<file path="src/rtl/ex_muldiv.sv">
// Iterative 32x32 multiply / 32/32 divide unit with HI/LO registers.
// Shift-add multiply and restoring divide, one bit per cycle, then a sign-fix cycle.
module ex_muldiv (
  input  logic        clk,
  input  logic        clr,
  input  logic        start,
  input  logic [1:0]  op,
  input  logic [31:0] a,
  input  logic [31:0] b,
  input  logic        mfhi,
  input  logic        mflo,
  input  logic        mthi,
  input  logic        mtlo,
  output logic [31:0] hi,
  output logic [31:0] lo,
  output logic        busy,
  output logic        stall
);

  typedef enum logic [1:0] {IDLE, MUL, DIV, FIX} state_t;

  state_t      state_reg, state_next;
  logic [5:0]  count_reg;
  logic        is_div_reg;
  logic        neg_q_reg;
  logic        neg_r_reg;
  logic [31:0] a_reg;
  logic [31:0] abs_a_reg;
  logic [31:0] abs_b_reg;
  logic [63:0] acc_reg;
  logic [31:0] hi_reg;
  logic [31:0] lo_reg;

  logic        is_signed;
  logic [31:0] abs_a, abs_b;
  logic [32:0] mul_sum;
  logic [32:0] div_trial;
  logic [63:0] prod_fix;
  logic [31:0] quo_fix, rem_fix;

  assign is_signed = ~op[0];
  assign abs_a     = (is_signed & a[31]) ? (32'd0 - a) : a;
  assign abs_b     = (is_signed & b[31]) ? (32'd0 - b) : b;

  // Multiply: add multiplicand into the top half when the current multiplier bit is set.
  assign mul_sum   = {1'b0, acc_reg[63:32]} + {1'b0, (abs_b_reg[0] ? abs_a_reg : 32'd0)};
  // Divide: acc holds {remainder, dividend/quotient}; trial-subtract the divisor.
  assign div_trial = acc_reg[63:31] - {1'b0, abs_b_reg};

  assign prod_fix  = neg_q_reg ? (64'd0 - acc_reg) : acc_reg;
  assign quo_fix   = neg_q_reg ? (32'd0 - acc_reg[31:0]) : acc_reg[31:0];
  assign rem_fix   = neg_r_reg ? (32'd0 - acc_reg[63:32]) : acc_reg[63:32];

  assign busy  = (state_reg != IDLE);
  assign stall = busy & (start | mfhi | mflo | mthi | mtlo);
  assign hi    = hi_reg;
  assign lo    = lo_reg;

  always_ff @(posedge clk or posedge clr) begin
    if (clr) state_reg <= IDLE;
    else     state_reg <= state_next;
  end

  always_comb begin
    state_next = state_reg;
    case (state_reg)
      IDLE:    if (start) state_next = op[1] ? DIV : MUL;
      MUL:     if (count_reg == 6'd31) state_next = FIX;
      DIV:     if (count_reg == 6'd31) state_next = FIX;
      default: state_next = IDLE;
    endcase
  end

  always_ff @(posedge clk or posedge clr) begin
    if (clr) begin
      count_reg  <= 6'd0;
      is_div_reg <= 1'b0;
      neg_q_reg  <= 1'b0;
      neg_r_reg  <= 1'b0;
      a_reg      <= 32'd0;
      abs_a_reg  <= 32'd0;
      abs_b_reg  <= 32'd0;
      acc_reg    <= 64'd0;
      hi_reg     <= 32'd0;
      lo_reg     <= 32'd0;
    end else begin
      case (state_reg)
        IDLE: begin
          if (mthi) hi_reg <= a;
          if (mtlo) lo_reg <= a;
          if (start) begin
            count_reg  <= 6'd0;
            is_div_reg <= op[1];
            neg_q_reg  <= is_signed & (a[31] ^ b[31]);
            neg_r_reg  <= is_signed & a[31];
            a_reg      <= a;
            abs_a_reg  <= abs_a;
            abs_b_reg  <= abs_b;
            acc_reg    <= op[1] ? {32'd0, abs_a} : 64'd0;
          end
        end
        MUL: begin
          acc_reg   <= {mul_sum, acc_reg[31:1]};
          abs_b_reg <= {1'b0, abs_b_reg[31:1]};
          count_reg <= count_reg + 6'd1;
        end
        DIV: begin
          if (!div_trial[32]) acc_reg <= {div_trial[31:0], acc_reg[30:0], 1'b1};
          else                acc_reg <= {acc_reg[62:0], 1'b0};
          count_reg <= count_reg + 6'd1;
        end
        default: begin
          if (!is_div_reg) begin
            hi_reg <= prod_fix[63:32];
            lo_reg <= prod_fix[31:0];
          end else if (abs_b_reg == 32'd0) begin
            // Divide by zero: HI keeps the original dividend, LO saturates.
            hi_reg <= a_reg;
            lo_reg <= 32'hFFFF_FFFF;
          end else begin
            hi_reg <= rem_fix;
            lo_reg <= quo_fix;
          end
        end
      endcase
    end
  end

endmodule

</file>
<file path="config.mk">
export PLATFORM = ihp-sg13g2
export DESIGN_NAME = ex_muldiv
export DESIGN_NICKNAME = d
export VERILOG_FILES = /design/src/rtl/ex_muldiv.sv
export SDC_FILE = /design/constraint.sdc
export NUM_CORES = 1
export LEC_CHECK = 0
export ABC_AREA = 1
export BUFFER_PORTS_ARGS = -buffer_cell sg13g2_buf_2
export CAP_MARGIN = 20
export CORE_UTILIZATION = 56
export DETAILED_ROUTE_END_ITERATION = 10
export PLACE_DENSITY_LB_ADDON = 0.3
export SKIP_LAST_GASP = 1
export SLEW_MARGIN = 20
export SYNTH_ARGS = -nofsm -noshare
export SYNTH_HDL_FRONTEND = slang
export SYNTH_SLANG_ARGS = --single-unit
</file>
<file path="constraint.sdc">
create_clock -name clk -period 5.2 [get_ports clk]
set_input_delay 0.78 -clock clk [delete_from_list [all_inputs] [get_ports clk]]
set_output_delay 0.78 -clock clk [all_outputs]
set_load 0.01 [all_outputs]
</file>
<file path="ihp-sg13g2_excerpts/config.mk">
# Some lines of ihp-sg13g2/config.mk
# A value set with ?= is a default, which the design's own settings replace.
export DONT_USE_CELLS += \
sg13g2_lgcp_1 \
sg13g2_sighold \
sg13g2_slgcp_1 \
sg13g2_dfrbp_2
export MIN_ROUTING_LAYER    ?= Metal2
export MAX_ROUTING_LAYER    ?= Metal5
</file>
<file path="ihp-sg13g2_excerpts/tech.lef">
# Some lines of ihp-sg13g2/lef/sg13g2_tech.lef
LAYER Metal1
  TYPE ROUTING ;
  DIRECTION HORIZONTAL ;
  PITCH 0.42 ;
  WIDTH 0.16 ;
END Metal1
LAYER Metal2
  TYPE ROUTING ;
  DIRECTION VERTICAL ;
  PITCH 0.48 ;
  WIDTH 0.20 ;
END Metal2
LAYER Metal3
  TYPE ROUTING ;
  DIRECTION HORIZONTAL ;
  PITCH 0.42 ;
  WIDTH 0.20 ;
END Metal3
LAYER Metal4
  TYPE ROUTING ;
  DIRECTION VERTICAL ;
  PITCH 0.48 ;
  WIDTH 0.20 ;
END Metal4
LAYER Metal5
  TYPE ROUTING ;
  DIRECTION HORIZONTAL ;
  PITCH 0.42 ;
  WIDTH 0.20 ;
END Metal5
# Some lines of ihp-sg13g2/lef/sg13g2_stdcell.lef
SITE CoreSite
  CLASS CORE ;
  SIZE 0.48 BY 3.78 ;
END CoreSite
</file>
<file path="ihp-sg13g2_excerpts/setRC.tcl">
# Some lines of ihp-sg13g2/setRC.tcl
# kohm/um and pF/um, for estimates until the routed wires are extracted.
set_layer_rc -layer Metal2 -resistance 2.53519E-03 -capacitance 1.69121E-04
set_layer_rc -layer Metal3 -resistance 1.54329E-03 -capacitance 1.82832E-04
set_layer_rc -layer Metal4 -resistance 6.31424E-04 -capacitance 1.66454E-04
set_layer_rc -layer Metal5 -resistance 6.84051E-04 -capacitance 8.57431E-05
set_wire_rc -signal -resistance 2.07259E-03 -capacitance 1.73072E-04
set_wire_rc -clock -resistance 2.48603E-03 -capacitance 1.44812E-04
</file>
<file path="ihp-sg13g2_excerpts/cells.lib">
/* An excerpt, not the whole library; the values are those that the flow read. Cells: for some kinds
   of gate, the type with the most total area after synthesis of run 1. Some cells of the worst
   setup path after synthesis of run 1 are included. Delay tables are given for some arcs of that
   path, cut to the rows and columns near its slews and loads. Where several tables fit an arc's
   edges, the slowest sets its delay; tables that set no delay on this path are left out. The other
   tables are samples, cut to their first index points. Other cells, attributes and tables are
   omitted. */
/* ihp-sg13g2/lib/sg13g2_stdcell_typ_1p20V_25C.lib */
library (sg13g2_stdcell_typ_1p20V_25C) {
  delay_model : table_lookup;
  capacitive_load_unit (1,pf);
  leakage_power_unit : "1pW";
  time_unit : "1ns";
  voltage_unit : "1V";
  nom_temperature : 25;
  nom_voltage : 1.2;
  operating_conditions (sg13g2_stdcell_typ_1p20V_25C) {
    process : 1;
    temperature : 25;
    voltage : 1.2;
  }
  lu_table_template (TIMING_DELAY_7x7ds1) {
    variable_1 : input_net_transition;
    variable_2 : total_output_net_capacitance;
  }
  power_lut_template (passive_POWER_7x1ds1) {
    variable_1 : input_transition_time;
  }
  cell (sg13g2_a21oi_1) {
    area : 9.072;
    cell_leakage_power : 114.477;
    pin (Y) {
      direction : "output";
      function : "!((A1*A2)+B1)";
    }
    pin (A1) {
      direction : "input";
      capacitance : 0.00301392;
    }
    pin (A2) {
      direction : "input";
      capacitance : 0.00304949;
    }
    pin (B1) {
      direction : "input";
      capacitance : 0.00287829;
    }
  }
  cell (sg13g2_a22oi_1) {
    area : 10.8486;
    pin (Y) {
      direction : "output";
      function : "!((A1*A2)+(B1*B2))";
      timing () {
        related_pin : "B2";
        timing_sense : negative_unate;
        timing_type : combinational;
        when : "(A1 * !A2)";
        cell_rise (TIMING_DELAY_7x7ds1) {
          index_1 ("0.0186, 0.0966, 0.174");
          index_2 ("0.001, 0.0234");
          values ( \
            "0.0488768, 0.181292", \
            "0.0767183, 0.216653", \
            "0.0944001, 0.250369" \
          );
        }
      }
    }
    pin (A1) {
      direction : "input";
      capacitance : 0.00310361;
    }
    pin (A2) {
      direction : "input";
      capacitance : 0.00309569;
    }
    pin (B1) {
      direction : "input";
      capacitance : 0.00303787;
    }
    pin (B2) {
      direction : "input";
      capacitance : 0.00301539;
    }
  }
  cell (sg13g2_buf_1) {
    area : 7.2576;
    pin (X) {
      direction : "output";
      function : "A";
      timing () {
        related_pin : "A";
        timing_sense : positive_unate;
        timing_type : combinational;
        cell_fall (TIMING_DELAY_7x7ds1) {
          index_1 ("0.0186, 0.0966");
          index_2 ("0.001, 0.0234, 0.039");
          values ( \
            "0.0526983, 0.107891, 0.142774", \
            "0.0854813, 0.142136, 0.177085" \
          );
        }
      }
    }
    pin (A) {
      direction : "input";
      capacitance : 0.00226339;
    }
  }
  cell (sg13g2_dfrbpq_1) {
    area : 48.9888;
    cell_leakage_power : 510.516;
    pin (Q) {
      direction : "output";
      function : "IQ";
    }
    pin (CLK) {
      direction : "input";
      capacitance : 0.00276968;
      internal_power () {
        rise_power (passive_POWER_7x1ds1) {
          index_1 ("0.0186, 0.0966");
          values ( \
            "0.0110468, 0.0106605" \
          );
        }
      }
    }
    pin (D) {
      direction : "input";
      capacitance : 0.00141962;
    }
    pin (RESET_B) {
      direction : "input";
      capacitance : 0.00508666;
    }
    ff (IQ,IQN) {
      clear : "RESET_B'";
      clocked_on : "CLK";
      next_state : "D";
    }
  }
  cell (sg13g2_inv_1) {
    area : 5.4432;
    cell_leakage_power : 63.0032;
    pin (Y) {
      direction : "output";
      function : "!(A)";
    }
    pin (A) {
      direction : "input";
      capacitance : 0.00286745;
    }
  }
  cell (sg13g2_nand2_1) {
    area : 7.2576;
    cell_leakage_power : 81.2456;
    pin (Y) {
      direction : "output";
      function : "!(A*B)";
      timing () {
        related_pin : "A";
        timing_sense : negative_unate;
        timing_type : combinational;
        cell_fall (TIMING_DELAY_7x7ds1) {
          index_1 ("0.0186, 0.0966");
          index_2 ("0.001, 0.0234");
          values ( \
            "0.0301493, 0.124142", \
            "0.0529312, 0.165599" \
          );
        }
      }
    }
    pin (A) {
      direction : "input";
      capacitance : 0.00288593;
    }
    pin (B) {
      direction : "input";
      capacitance : 0.00297812;
    }
  }
  cell (sg13g2_nor2_2) {
    area : 10.8864;
    pin (Y) {
      direction : "output";
      function : "!(A+B)";
      timing () {
        related_pin : "B";
        timing_sense : negative_unate;
        timing_type : combinational;
        cell_rise (TIMING_DELAY_7x7ds1) {
          index_1 ("0.0186, 0.0966, 0.174");
          index_2 ("0.001, 0.0234, 0.039");
          values ( \
            "0.0310609, 0.0993172, 0.144975", \
            "0.0515849, 0.133242, 0.179925", \
            "0.062146, 0.161613, 0.212425" \
          );
        }
      }
    }
    pin (A) {
      direction : "input";
      capacitance : 0.00580332;
    }
    pin (B) {
      direction : "input";
      capacitance : 0.00560432;
    }
  }
  cell (sg13g2_o21ai_1) {
    area : 9.072;
    cell_leakage_power : 126.64;
    pin (Y) {
      direction : "output";
      function : "!((A1+A2)*B1)";
    }
    pin (A1) {
      direction : "input";
      capacitance : 0.00337155;
    }
    pin (A2) {
      direction : "input";
      capacitance : 0.0033406;
    }
    pin (B1) {
      direction : "input";
      capacitance : 0.00320963;
    }
  }
}
</file>
Cells and area after synthesis of run 1, for the excerpt's cell types
{"cell": "dfrbpq_1", "count": 234, "area_um2": 11463.4}
{"cell": "o21ai_1", "count": 298, "area_um2": 2703.5}
{"cell": "nand2_1", "count": 347, "area_um2": 2518.4}
{"cell": "a21oi_1", "count": 240, "area_um2": 2177.3}
{"cell": "inv_1", "count": 302, "area_um2": 1643.8}
{"cell": "a22oi_1", "count": 121, "area_um2": 1312.7}
{"cell": "buf_1", "count": 179, "area_um2": 1299.1}
{"cell": "nor2_2", "count": 15, "area_um2": 163.3}
{"cell": "other types (27)", "count": 799, "area_um2": 8489.6}
{"cell": "total", "count": 2535, "area_um2": 31771.0}

Worst setup path after synthesis of run 1, arc by arc
No wires, ideal clock.
{"block": "synth_launch", "path_type": "input to register", "input_arrival_ns": 0.7800}
{"cell": "buf_1", "arc": "A -> X", "edge_in_out": "fall -> fall", "input_transition_ns": 0.0000, "fanout": 4, "output_load_pF": 0.0145, "cell_delay_ns": 0.0779}
{"cell": "inv_1", "arc": "A -> Y", "edge_in_out": "fall -> rise", "input_transition_ns": 0.0534, "fanout": 2, "output_load_pF": 0.0066, "cell_delay_ns": 0.0478}
{"cell": "nand3b_1", "arc": "C -> Y", "edge_in_out": "rise -> fall", "input_transition_ns": 0.0412, "fanout": 2, "output_load_pF": 0.0051, "cell_delay_ns": 0.0924}
{"cell": "nand2b_1", "arc": "A_N -> Y", "edge_in_out": "fall -> fall", "input_transition_ns": 0.0707, "fanout": 3, "output_load_pF": 0.0085, "cell_delay_ns": 0.1165}
{"cell": "nor3_1", "arc": "C -> Y", "edge_in_out": "fall -> rise", "input_transition_ns": 0.0645, "fanout": 3, "output_load_pF": 0.0089, "cell_delay_ns": 0.1414}
{"cell": "nand3_1", "arc": "A -> Y", "edge_in_out": "rise -> fall", "input_transition_ns": 0.1534, "fanout": 2, "output_load_pF": 0.0051, "cell_delay_ns": 0.1106}
{"cell": "nand2b_1", "arc": "A_N -> Y", "edge_in_out": "fall -> fall", "input_transition_ns": 0.0878, "fanout": 2, "output_load_pF": 0.0057, "cell_delay_ns": 0.1114}
{"cell": "nor2_1", "arc": "B -> Y", "edge_in_out": "fall -> rise", "input_transition_ns": 0.0494, "fanout": 2, "output_load_pF": 0.0059, "cell_delay_ns": 0.0746}
{"cell": "inv_1", "arc": "A -> Y", "edge_in_out": "rise -> fall", "input_transition_ns": 0.0721, "fanout": 1, "output_load_pF": 0.0055, "cell_delay_ns": 0.0474}
{"cell": "nor2_2", "arc": "B -> Y", "edge_in_out": "fall -> rise", "input_transition_ns": 0.0332, "fanout": 3, "output_load_pF": 0.0089, "cell_delay_ns": 0.0598}
{"cell": "nand3_1", "arc": "A -> Y", "edge_in_out": "rise -> fall", "input_transition_ns": 0.0588, "fanout": 3, "output_load_pF": 0.0085, "cell_delay_ns": 0.1048}
{"cell": "nor3_1", "arc": "C -> Y", "edge_in_out": "fall -> rise", "input_transition_ns": 0.0987, "fanout": 2, "output_load_pF": 0.0059, "cell_delay_ns": 0.1255}
{"cell": "[5 not listed]"}
{"cell": "nor2_2", "arc": "B -> Y", "edge_in_out": "fall -> rise", "input_transition_ns": 0.0421, "fanout": 3, "output_load_pF": 0.0089, "cell_delay_ns": 0.0627}
{"cell": "nand3_1", "arc": "A -> Y", "edge_in_out": "rise -> fall", "input_transition_ns": 0.0588, "fanout": 3, "output_load_pF": 0.0085, "cell_delay_ns": 0.1048}
{"cell": "nor3_1", "arc": "C -> Y", "edge_in_out": "fall -> rise", "input_transition_ns": 0.0987, "fanout": 2, "output_load_pF": 0.0053, "cell_delay_ns": 0.1198}
{"cell": "nor2b_1", "arc": "B_N -> Y", "edge_in_out": "rise -> rise", "input_transition_ns": 0.1156, "fanout": 2, "output_load_pF": 0.0059, "cell_delay_ns": 0.1396}
{"cell": "inv_1", "arc": "A -> Y", "edge_in_out": "rise -> fall", "input_transition_ns": 0.0746, "fanout": 1, "output_load_pF": 0.0028, "cell_delay_ns": 0.0399}
{"cell": "nor2_1", "arc": "B -> Y", "edge_in_out": "fall -> rise", "input_transition_ns": 0.0262, "fanout": 2, "output_load_pF": 0.0059, "cell_delay_ns": 0.0670}
{"cell": "nand2_1", "arc": "A -> Y", "edge_in_out": "rise -> fall", "input_transition_ns": 0.0710, "fanout": 3, "output_load_pF": 0.0083, "cell_delay_ns": 0.0802}
{"cell": "or3_1", "arc": "C -> X", "edge_in_out": "fall -> fall", "input_transition_ns": 0.0668, "fanout": 2, "output_load_pF": 0.0060, "cell_delay_ns": 0.1471}
{"cell": "nand2_1", "arc": "A -> Y", "edge_in_out": "fall -> rise", "input_transition_ns": 0.0435, "fanout": 1, "output_load_pF": 0.0051, "cell_delay_ns": 0.0425}
{"cell": "xnor2_1", "arc": "B -> Y", "edge_in_out": "rise -> rise", "input_transition_ns": 0.0492, "fanout": 2, "output_load_pF": 0.0059, "cell_delay_ns": 0.0954}
{"cell": "nand2_1", "arc": "A -> Y", "edge_in_out": "rise -> fall", "input_transition_ns": 0.0832, "fanout": 1, "output_load_pF": 0.0030, "cell_delay_ns": 0.0586}
{"cell": "a22oi_1", "arc": "B2 -> Y", "edge_in_out": "fall -> rise", "input_transition_ns": 0.0430, "fanout": 1, "output_load_pF": 0.0014, "cell_delay_ns": 0.0601}
{"block": "synth_path_end", "t_arrival_ns": 3.3215, "required_time_ns": 5.0711, "path_slack_ns": 1.7497}

==> results of run 1 <==
-- logic make-up (layout without fill, tap and decap cells) --
family                    count (synthesis)  in the layout  share of synthesized area [%]
muxes                                    16             16                          0.914
xor gates and xnor gates                114            114                           5.21
buffers and inverters                   539            725                           11.9
and+or+nand+nor                         909            909                           23.6
DFF                                     234            234                           36.1
AOI/OAI and AO/OA                       723            723                           22.2
-- layout by cell type, fill, tap and decap left out, drive strengths merged --
master  instances
buf           402
a21oi         245
nor2b          20
nand3         153
mux2           16
or3             2
inv           323
a22oi         121
nand3b         31
xnor2          93
nor3           49
a221oi         28
or2             2
nor2          203
nand2         357
dfrbpq        234
xor2           21
o21ai         298
nor4           14
nand2b         74
a21o           31
and3            1
nand4           3
-- power breakdown --
group	switching (uW)	internal (uW)
combinational	3130	1810
sequential	491	3710
clock	566	1050
total	4180	6570
-- stage by stage --
stage	cell area (sq um)	worst slack, ns	instances
2_1_floorplan	31800	0.254	2535
3_3_place_gp	32700	1.23	2679
3_5_place_dp	32700	1.05	2679
4_1_cts	34400	1.26	2721
5_1_grt	34400	0.782	2721
6_report	34400	1.15	2721
-- final timing paths --
kind	startpoint	to	cells past startpoint
setup / recovery	abs_b_reg[0]$_DFFE_PP0P_	acc_reg[62]$_DFFE_PP0P_	36
max in group asynchronous	clr	hi[17]$_DFFE_PP0P_	7
hold reg to reg	count_reg[3]$_DFFE_PP0P_	count_reg[3]$_DFFE_PP0P_	2
hold / removal	count_reg[3]$_DFFE_PP0P_	count_reg[3]$_DFFE_PP0P_	2
setup reg to reg	abs_b_reg[0]$_DFFE_PP0P_	acc_reg[62]$_DFFE_PP0P_	36
min in group asynchronous	clr	lo[4]$_DFFE_PP0P_	2
-- per-layer routing --
metal	GRT usage, %	up-vias
Metal1	-	8955
Metal2	32.7	8439
Metal3	19.5	797
Metal4	0.345	14
Metal5	0.0792	-
-- worst max-delay path: cells and delay by family (launching register included) --
family / cells / cell delay, ns
simple gates: 32 / 3.08
flops: 1 / 0.18
buf+inv: 4 / 0.61
-- area by class of cell --
class / instances / area [sq um] / share of cell area (%)
sequential: 234 / 11500 / 33.3
timing repair buffer: 360 / 2860 / 8.33
multi-input combinational: 1762 / 16500 / 48.1
inverter: 323 / 1830 / 5.31
clock buffer: 42 / 1710 / 4.97
==> metrics.md, run 1 <==
| Metric | Value |
|---|---|
| Reg clk slew, reported paths | `0.03 ns` |
| Routed length on Metal4 | `5290 um` |
| First-pass GRT wire length | `115000 um` |
| Synth area leader | `dfrbpq_1` |
| Die X | `273 um` |
| Largest register FFs | `64` |
| GPL Wtd Cong | `0.550` |
| Fmax | `247 MHz` |
| Initial DRC count | `1294` |
| Max stage delay on crit path | `0.25 ns` |
| Antenna diode count | `0` |
| CP startpoint kind | `register` |
| Setup tns final | `0 ns` |
| Slew margin rel. | `81.1%` |
| Highest metal used | `Metal5` |
| H-tree depth | `3` |
| Outcome | `finished clean` |
| Critical path class | `register to register` |
| Worst Clk Skew | `0.0114 ns` |
| Endpoints failing hold | `0` |
| Mean post-synth cell area | `12.5 sq um` |
| GRT Util Overall | `12.8%` |
| Cell Area, Synth | `0.0318 sq mm` |
| Synth Flop Type | `dfrbpq_1` |
| CP required | `5.36 ns` |
| Vias per cell | `6.69` |
| Crit Path Max Fanout | `8` |
| Starting Density | `57.1%` |
| Tap Count | `0` |
| Bufs on Longest Clock Path | `3` |
| Synth top area share | `36.1%` |
| Core ar. | `0.0557 sq mm` |
| WHS | `0.296 ns` |
| Final slew viol count | `0` |
| Post-Synthesis Cells | `2535` |
| DRT Pass-1 Iters | `5` |
| Final ANT Viol Nets | `0` |
| Hold Buf Count CTS | `0` |
| Synth area leaders | `dfrbpq_1 36%, o21ai_1 8.5%, nand2_1 7.9%` |
| Vias | `18200` |
| Nets | `2793` |
| Maxcap violations | `0` |
| RSZ-0062 raised after global routing | `no` |
| Clk sinks | `234` |
| CP max-delay cell | `nor3_1` |
| Pwr Density | `313 mW/mm^2` |
| Synthesized Nets | `2608` |
| WP data arrival | `4.21 ns` |
| CP endpoint kind | `register` |
| Fraction of layout cells with a size suffix above 1 | `8.64%` |
| Reg-to-reg setup timing slack | `1.15 ns` |
| Cell mode on critical path | `nand3_1` |
| FILL cells | `3083` |
| Die Ht | `273 um` |
| Number of core rows | `62` |
| Vias in the first global route | `17300` |
| Hold Crit Class | `register to register` |
| Die ar. | `0.0746 sq mm` |
| Ys Warns | `1` |
| DPL Wire Length | `60400 um` |
| Port-buffer cells | `138` |
| Wl on Metal2 | `37700 um` |
| Yosys reg bits | `234` |
| Most instantiated cells after synthesis | `347 x nand2_1, 302 x inv_1, 298 x o21ai_1` |
| Max-fanout violation count | `0` |
| Design Power | `10800 uW` |
| Leak pwr | `1.50 uW` |
| Num ports | `139` |
| Count leader, synth | `nand2_1` |
| CTS resizes | `0` |
| CTS buffer count | `39` |
| Gr ovfl total | `0` |
| Routed WL | `74800 um` |
| Largest net degree at the start of global routing | `9` |
| Fin util | `61.7%` |
| Routed len/inst | `27.5 um` |
| Area Growth Syn to Fin | `8.21%` |
| Worst VDD drop | `10500 uV` |
| CTS tree | `built` |
| Post-route DRC | `0` |
| Synth cell types | `35` |
| CTS Root Cell | `buf_8` |
| Clock Latency Late Sink | `0.30 ns` |
| Minimum clock period | `4.05 ns` |
| Initial antenna violation count | `0` |
| Final period util | `77.9%` |
| Worst slew pin tran | `0.474 ns` |
| Metal3 routed WL | `31600 um` |
| Sequential fraction of the synthesis area | `36.1%` |
| # setup viols final | `0` |
| Post-CTS setup buffer count | `0` |
Power figures use the tool's default switching activity.
==> inputs of run 2 (changes only) <==
CORE_UTILIZATION = 62   (was 56)
clock period = 3.95 ns   (was 5.2 ns; I/O delays follow)
==> run 2 against run 1 <==
Effect of this change: clock power up 32%; clock skew down 0.0023 ns; cell count up 1.4%.
==> metrics.md, run 2 (synthesis results as in run 1) <==
| Metric | Value |
|---|---|
| Outcome | `finished clean` |
| CTS tree | `built` |
| Max stage delay on crit path | `0.22 ns (-0.03 ns)` |
| Reg clk slew, reported paths | `0.03 ns (about the same)` |
| H-tree depth | `3 (unchanged)` |
| Top delay family on crit path | `simple AND/OR/NAND/NOR gates` |
| Vias in the first global route | `17300 (-0.33%)` |
| Worst Clk Skew | `0.00909 ns (-0.00235 ns)` |
| Largest net degree at the start of global routing | `9 (unchanged)` |
| Die ar. | `0.0683 sq mm (-8.5%)` |
| Clk sinks | `234 (unchanged)` |
| Crit Path Max Fanout | `5 (-3)` |
| Gr ovfl total | `0 (unchanged)` |
| WP data arrival | `4.00 ns (-0.21 ns)` |
| Final period util | `97.1% (+19 points)` |
| Num ports | `139 (unchanged)` |
| Critical path buffer and inverter count | `6 (+2)` |
| Max-fanout violation count | `0 (unchanged)` |
| Number of stages on the worst setup path | `38 (+5.6%)` |
| Largest register FFs | `64 (unchanged)` |
| Worst VDD drop | `10600 uV (+1.6%)` |
| Most frequent cells in the layout | `343 x nand2_1, 301 x inv_1, 298 x o21ai_1` |
| Worst slew pin tran | `0.533 ns (+0.0582 ns)` |
| Number of core rows | `59 (-4.8%)` |
| Fraction of layout cells with a size suffix above 1 | `9.60% (+0.97 points)` |
| Maxcap violations | `0 (unchanged)` |
| Hold Crit Class | `register to register` |
| Core ar. | `0.0504 sq mm (-9.5%)` |
| Leak pwr | `1.18 uW (-21%)` |
| R2r worst-path depth | `38 (+5.6%)` |
| Post-route DRC | `0 (unchanged)` |
| Vias | `18700 (+2.7%)` |
| Hold Buf Count CTS | `0 (unchanged)` |
| Bufs on Longest Clock Path | `3 (unchanged)` |
| Die Ht | `261 um (-4.3%)` |
| CP required | `4.12 ns (-1.24 ns)` |
| Fmax | `261 MHz (+5.7%)` |
| Slew margin rel. | `78.8% (-2.3 points)` |
| Routed WL | `75900 um (+1.5%)` |
| Final ANT Viol Nets | `0 (unchanged)` |
| Antenna diode count | `0 (unchanged)` |
| Pwr Density | `413 mW/mm^2 (+32%)` |
| FILL cells | `2543 (-18%)` |
| Final slew viol count | `0 (unchanged)` |
| GPL Wtd Cong | `0.570 (+3.7%)` |
| CP endpoint kind | `register` |
| First-pass GRT wire length | `115000 um (about the same)` |
| Hold Crit Depth | `2 (unchanged)` |
| WHS | `0.292 ns (-0.00377 ns)` |
| RSZ-0062 raised after global routing | `yes` |
| CTS Root Cell | `buf_8` |
| DP Cell Count | `2684 (+0.19%)` |
| CP startpoint kind | `register` |
| DRT Pass-1 Iters | `5 (unchanged)` |
| Wl on Metal2 | `37000 um (-2.1%)` |
| Cell mode on critical path | `nor2_2` |
| Fin util | `69.0% (+7.2 points)` |
| Final Non-Filler Cells | `2759 (+1.4%)` |
| Vias per cell | `6.77 (+1.2%)` |
| Routed length on Metal4 | `7210 um (+36%)` |
| Clock Latency Late Sink | `0.30 ns (about the same)` |
| DPL Wire Length | `60300 um (-0.24%)` |
| Initial antenna violation count | `0 (unchanged)` |
| Minimum clock period | `3.83 ns (-0.218 ns)` |
| Metal3 routed WL | `31500 um (-0.36%)` |
| Initial DRC count | `1461 (+13%)` |
| Area Growth Syn to Fin | `9.46%` |
| # setup viols final | `0 (unchanged)` |
| Commonest non-fill, non-tap cell in the layout | `nand2_1` |
| Starting Density | `63.0% (+6.0 points)` |
| CTS buffer count | `39 (unchanged)` |
| Tap Count | `0 (unchanged)` |
| Routed len/inst | `27.5 um (+0.10%)` |
| Nets | `2831 (+1.4%)` |
| Critical path class | `register to register` |
| Endpoints failing hold | `0 (unchanged)` |
| Die X | `261 um (-4.3%)` |
| GRT Util Overall | `13.9% (+1.1 points)` |
| Port-buffer cells | `138 (unchanged)` |
| CP max-delay cell | `nor4_2` |
[run 2: changes by cell type in the layout (fill, tap and decap cells not counted), sizes merged]
cell  previous run  this run
buf            402       440
[run 2: per-stage QoR]
step | setup WS, ns | setup TNS, ns | power (uW) | area (sq um)
after global placement | 0.205 | 0 | 11700 | 32700
after detailed placement | 0.108 | 0 | 12000 | 32700
after CTS | 0.171 | 0 | 14100 | 34400
after floorplan | 0.687 | 0 | 10200 | 31800
after global routing | -0.0886 | -0.376 | 15200 | 34800
final | 0.116 | 0 | 14400 | 34800
[run 2: where the power goes]
part | internal [uW] | total [uW] | switching (uW)
clock network | 1380 | 2120 | 742
registers | 4890 | 5530 | 637
logic | 2500 | 6700 | 4200
total | 8770 | 14400 | 5580
[run 2: tightest hold or removal path, delay by kind of cell (launching register included)]
kind	cells	cell delay, ns
and+or+nand+nor	1	0.03
DFF	1	0.18
AOI/OAI and AO/OA	1	0.05
[run 2: path summary, 6_finish.rpt]
path	start	endpoint	slack (ns)
worst max-delay path	acc_reg[1]$_DFFE_PP0P_	hi[19]$_DFFE_PP0P_	0.12
worst max register to register	acc_reg[1]$_DFFE_PP0P_	hi[19]$_DFFE_PP0P_	0.12
max in group asynchronous	clr	abs_a_reg[23]$_DFFE_PP0P_	2.25
worst min-delay path	count_reg[4]$_DFFE_PP0P_	count_reg[4]$_DFFE_PP0P_	0.29
min in group asynchronous	clr	acc_reg[15]$_DFFE_PP0P_	0.63
worst min register to register	count_reg[4]$_DFFE_PP0P_	count_reg[4]$_DFFE_PP0P_	0.29
[run 2: final cells by class]
cell class / count / area [sq um] / area share, %
clock buffer: 42 / 1710 / 4.91
timing repair buffer: 398 / 3210 / 9.22
sequential: 234 / 11500 / 33.0
inverter: 323 / 1830 / 5.25
multi-input combinational: 1762 / 16600 / 47.6
[run 2: what timing repair did]
item | 4_1_cts | 5_1_grt
hold endpoints to repair | 0 | 0
setup buffers | 0 | 33
resized for setup | 0 | 25
setup endpoints to repair | 0 | 61
[run 2: layer usage]
metal,up-vias,GRT usage (%),part of all wire [%]
Metal1,9019,-,-
Metal2,8632,35.4,49
Metal3,1012,20.9,41
Metal4,25,0.952,9.5
Metal5,-,0.0151,0.34
==> inputs of run 3 (changes only) <==
ABC_AREA = default   (was 1)
CORE_UTILIZATION = 63   (was 62)
==> run 3 against run 2 <==
Effect of this change: synthesized area grew 11%; cell count up 3.6%; register-to-register slack improved by 0.83 ns; core utilization shrank 1.4 points; count of clock-buffer cells in the layout is the same; hold slack worse by 0.0092 ns; synthesized cell count increased by 7.8%; non-clock buffer count grew 24; sequential power rose by 1%; setup slack gained 0.83 ns; critical path type unchanged; largest cell class unchanged; highest routed layer unchanged.
==> metrics.md, run 3 <==
| Metric | Value |
|---|---|
| Final period util | `76.0% (-21 points)` |
| Pwr Density | `393 mW/mm^2 (-4.7%)` |
| Outcome | `finished clean` |
| Max-fanout violation count | `0 (unchanged)` |
| Hold_sp | `hi[2]$_DFFE_PP0P_` |
| Post-route DRC | `0 (unchanged)` |
| CP endpoint kind | `register` |
| Clk sinks | `234 (unchanged)` |
| Maxcap violations | `0 (unchanged)` |
| Min-Delay Endpoint | `hi[2]$_DFFE_PP0P_` |
| Worst slew pin tran | `0.478 ns (-0.0550 ns)` |
| R2r worst-path depth | `15 (-61%)` |
| Area Growth Syn to Fin | `6.13%` |
| Fraction of layout cells with a size suffix above 1 | `6.93% (-2.7 points)` |
| Synth Flop Type | `dfrbpq_1` |
| Die ar. | `0.0738 sq mm (+8.0%)` |
| Synth cell types | `35 (unchanged)` |
| Most frequent cells in the layout | `350 x nand2_1, 342 x o21ai_1, 281 x buf_1` |
| WP data arrival | `3.17 ns (-0.83 ns)` |
| Routed len/inst | `30.3 um (+9.9%)` |
| Synth area leader | `dfrbpq_1` |
| Register area | `0.0115 sq mm (about the same)` |
| Worst r2r src | `acc_reg[35]$_DFFE_PP0P_` |
| GPL Wtd Cong | `0.536 (-6.0%)` |
| Multi-input logic area | `0.0201 sq mm (+21%)` |
| DRT Pass-1 Iters | `5 (unchanged)` |
| Most instantiated cells after synthesis | `350 x nand2_1, 342 x o21ai_1, 266 x buf_1` |
| FILL cells | `2804 (+10%)` |
| Antenna diode count | `0 (unchanged)` |
| CTS Root Cell | `buf_8` |
| Gr ovfl total | `0 (unchanged)` |
| Crit Path Max Fanout | `8 (+3)` |
| DPL Wire Length | `69700 um (+16%)` |
| Core ar. | `0.0553 sq mm (+9.8%)` |
| Tap Count | `0 (unchanged)` |
| WHS | `0.283 ns (-0.00922 ns)` |
| # setup viols final | `0 (unchanged)` |
| Commonest non-fill, non-tap cell in the layout | `nand2_1` |
| Mean post-synth cell area | `12.9 sq um (+3.0%)` |
| GRT Util Overall | `15.0% (+1.1 points)` |
| Hold Crit Class | `register to register` |
| Final slew viol count | `0 (unchanged)` |
| Bufs on Longest Clock Path | `3 (unchanged)` |
| Yosys reg bits | `234 (unchanged)` |
| Die X | `272 um (+3.9%)` |
| Vias in the first global route | `19100 (+10%)` |
| Vias | `20300 (+8.8%)` |
| Initial antenna violation count | `0 (unchanged)` |
| Fmax | `333 MHz (+28%)` |
| Synth top area share | `32.5% (-3.6 points)` |
| Count leader, synth | `nand2_1` |
| Minimum clock period | `3.00 ns (-0.834 ns)` |
| Slew margin rel. | `81.0% (+2.2 points)` |
| CP required | `4.12 ns (about the same)` |
| First-pass GRT wire length | `133000 um (+15%)` |
| H-tree depth | `3 (unchanged)` |
| Reg-to-reg setup timing slack | `0.95 ns (+0.83 ns)` |
| Worst VDD drop | `6810 uV (-36%)` |
| Hold Buf Count CTS | `0 (unchanged)` |
| Final ANT Viol Nets | `0 (unchanged)` |
| Cell Area, Synth | `0.0353 sq mm (+11%)` |
| Num ports | `139 (unchanged)` |
| Endpoints failing hold | `0 (unchanged)` |
| CTS resizes | `0 (unchanged)` |
| Port-buffer cells | `138 (unchanged)` |
| CTS tree | `built` |
| Routed WL | `86400 um (+14%)` |
| Synthesized Nets | `2805 (+7.6%)` |
| Design Power | `14700 uW (+2.6%)` |
| CP startpoint kind | `register` |
| Critical path class | `register to register` |
| Starting Density | `63.7% (+0.69 points)` |
| Largest register FFs | `64 (unchanged)` |
| Initial DRC count | `1971 (+35%)` |
| RSZ-0062 raised after global routing | `no` |
| Post-CTS setup buffer count | `0 (unchanged)` |
| Synth area leaders | `dfrbpq_1 33%, o21ai_1 8.8%, xnor2_1 7.7%` |
| Largest net degree at the start of global routing | `9 (unchanged)` |
| Die Ht | `272 um (+3.9%)` |
| Nets | `2929 (+3.5%)` |
| Clock Latency Late Sink | `0.30 ns (about the same)` |
| Vias per cell | `7.11 (+5.0%)` |
| Sequential fraction of the synthesis area | `32.5% (-3.6 points)` |
| Worst Clk Skew | `0.0116 ns (+0.00247 ns)` |
| Reg clk slew, reported paths | `0.03 ns (about the same)` |
| Reg-to-Reg End | `acc_reg[0]$_DFFE_PP0P_` |
| Hold Crit Depth | `2 (unchanged)` |
| Number of core rows | `62 (+5.1%)` |
| Post-Synthesis Cells | `2732 (+7.8%)` |
| Ys Warns | `1 (unchanged)` |
| CTS buffer count | `39 (unchanged)` |
| Setup tns final | `0 ns (unchanged)` |
| Leak pwr | `1.33 uW (+13%)` |
## run 3: cell types whose count changed after synthesis, sizes merged, moves of 41 or more
cell | before | now
a221oi | 28 | 72
nand3 | 153 | 77
inv | 323 | 154
a21o | 31 | 72
buf | 216 | 339
o21ai | 298 | 342
a21oi | 245 | 177
xnor2 | 93 | 187
nand4 | 3 | 44
## run 3: how the worst max path moves through the flow
stage / endpoint / start / slack, ns
floorplan: a_reg[0]$_DFFE_PP0P_ / clr / 1.14
global placement: acc_reg[31]$_DFFE_PP0P_ / a[1] / 1.15
detailed placement: acc_reg[31]$_DFFE_PP0P_ / a[1] / 1.02
CTS: acc_reg[0]$_DFFE_PP0P_ / abs_b_reg[0]$_DFFE_PP0P_ / 1.02
global route: acc_reg[0]$_DFFE_PP0P_ / acc_reg[35]$_DFFE_PP0P_ / 0.63
finish: acc_reg[0]$_DFFE_PP0P_ / acc_reg[35]$_DFFE_PP0P_ / 0.95
## run 3: final cells by class
type / count / share of cell area (%)
Inverter: 154 / 2.24
Multi-Input combinational cell: 2005 / 53.7
Timing Repair Buffer: 422 / 8.87
Clock buffer: 42 / 4.57
Sequential cell: 234 / 30.6
## run 3: routing by layer
metal	track usage, %	vias to the layer above	wire length (um)
Metal1	-	9703	-
Metal4	0.728	46	7210
Metal2	36.0	9404	39500
Metal3	24.4	1174	39400
Metal5	0.104	-	354
## run 3: metrics by stage
stage          util (%)  worst slack, ns  cell area, sq um  instances
6_report           67.6            0.950             37400       2857
5_1_grt            67.6            0.631             37400       2857
4_1_cts            67.6             1.02             37400       2857
3_5_place_dp       64.5             1.02             35700       2815
3_3_place_gp       64.5             1.15             35700       2815
2_1_floorplan         -             1.14             35300       2732
## run 3: cell families (layout without fill, tap and decap cells)
kind of cell              after synthesis  count (layout)  synth area share (%)
muxes                                  42              42                  2.16
AOI/OAI and AO/OA                     787             787                  22.8
buffers and inverters                 493             618                  10.5
DFF                                   234             234                  32.5
xor gates and xnor gates              224             224                  9.22
and+or+nand+nor                       952             952                  22.8
## run 3: where the power goes
group	internal [uW]	switching, uW	total [uW]
sequential	4820	768	5590
combinational	2630	4370	7000
clock	1380	755	2130
## run 3: critical path: stages (launching register included)
cell and delay (ns):
dfrbpq_1 0.18, buf_1 0.16, inv_1 0.17, nand2_1 0.08
a221oi_1 0.29, o21ai_1 0.20, o21ai_1 0.27, a21oi_2 0.14
o21ai_1 0.17, a221oi_1 0.21, o21ai_1 0.09, nand3_1 0.33
buf_1 0.18, buf_1 0.17, o21ai_1 0.14, o21ai_1 0.07
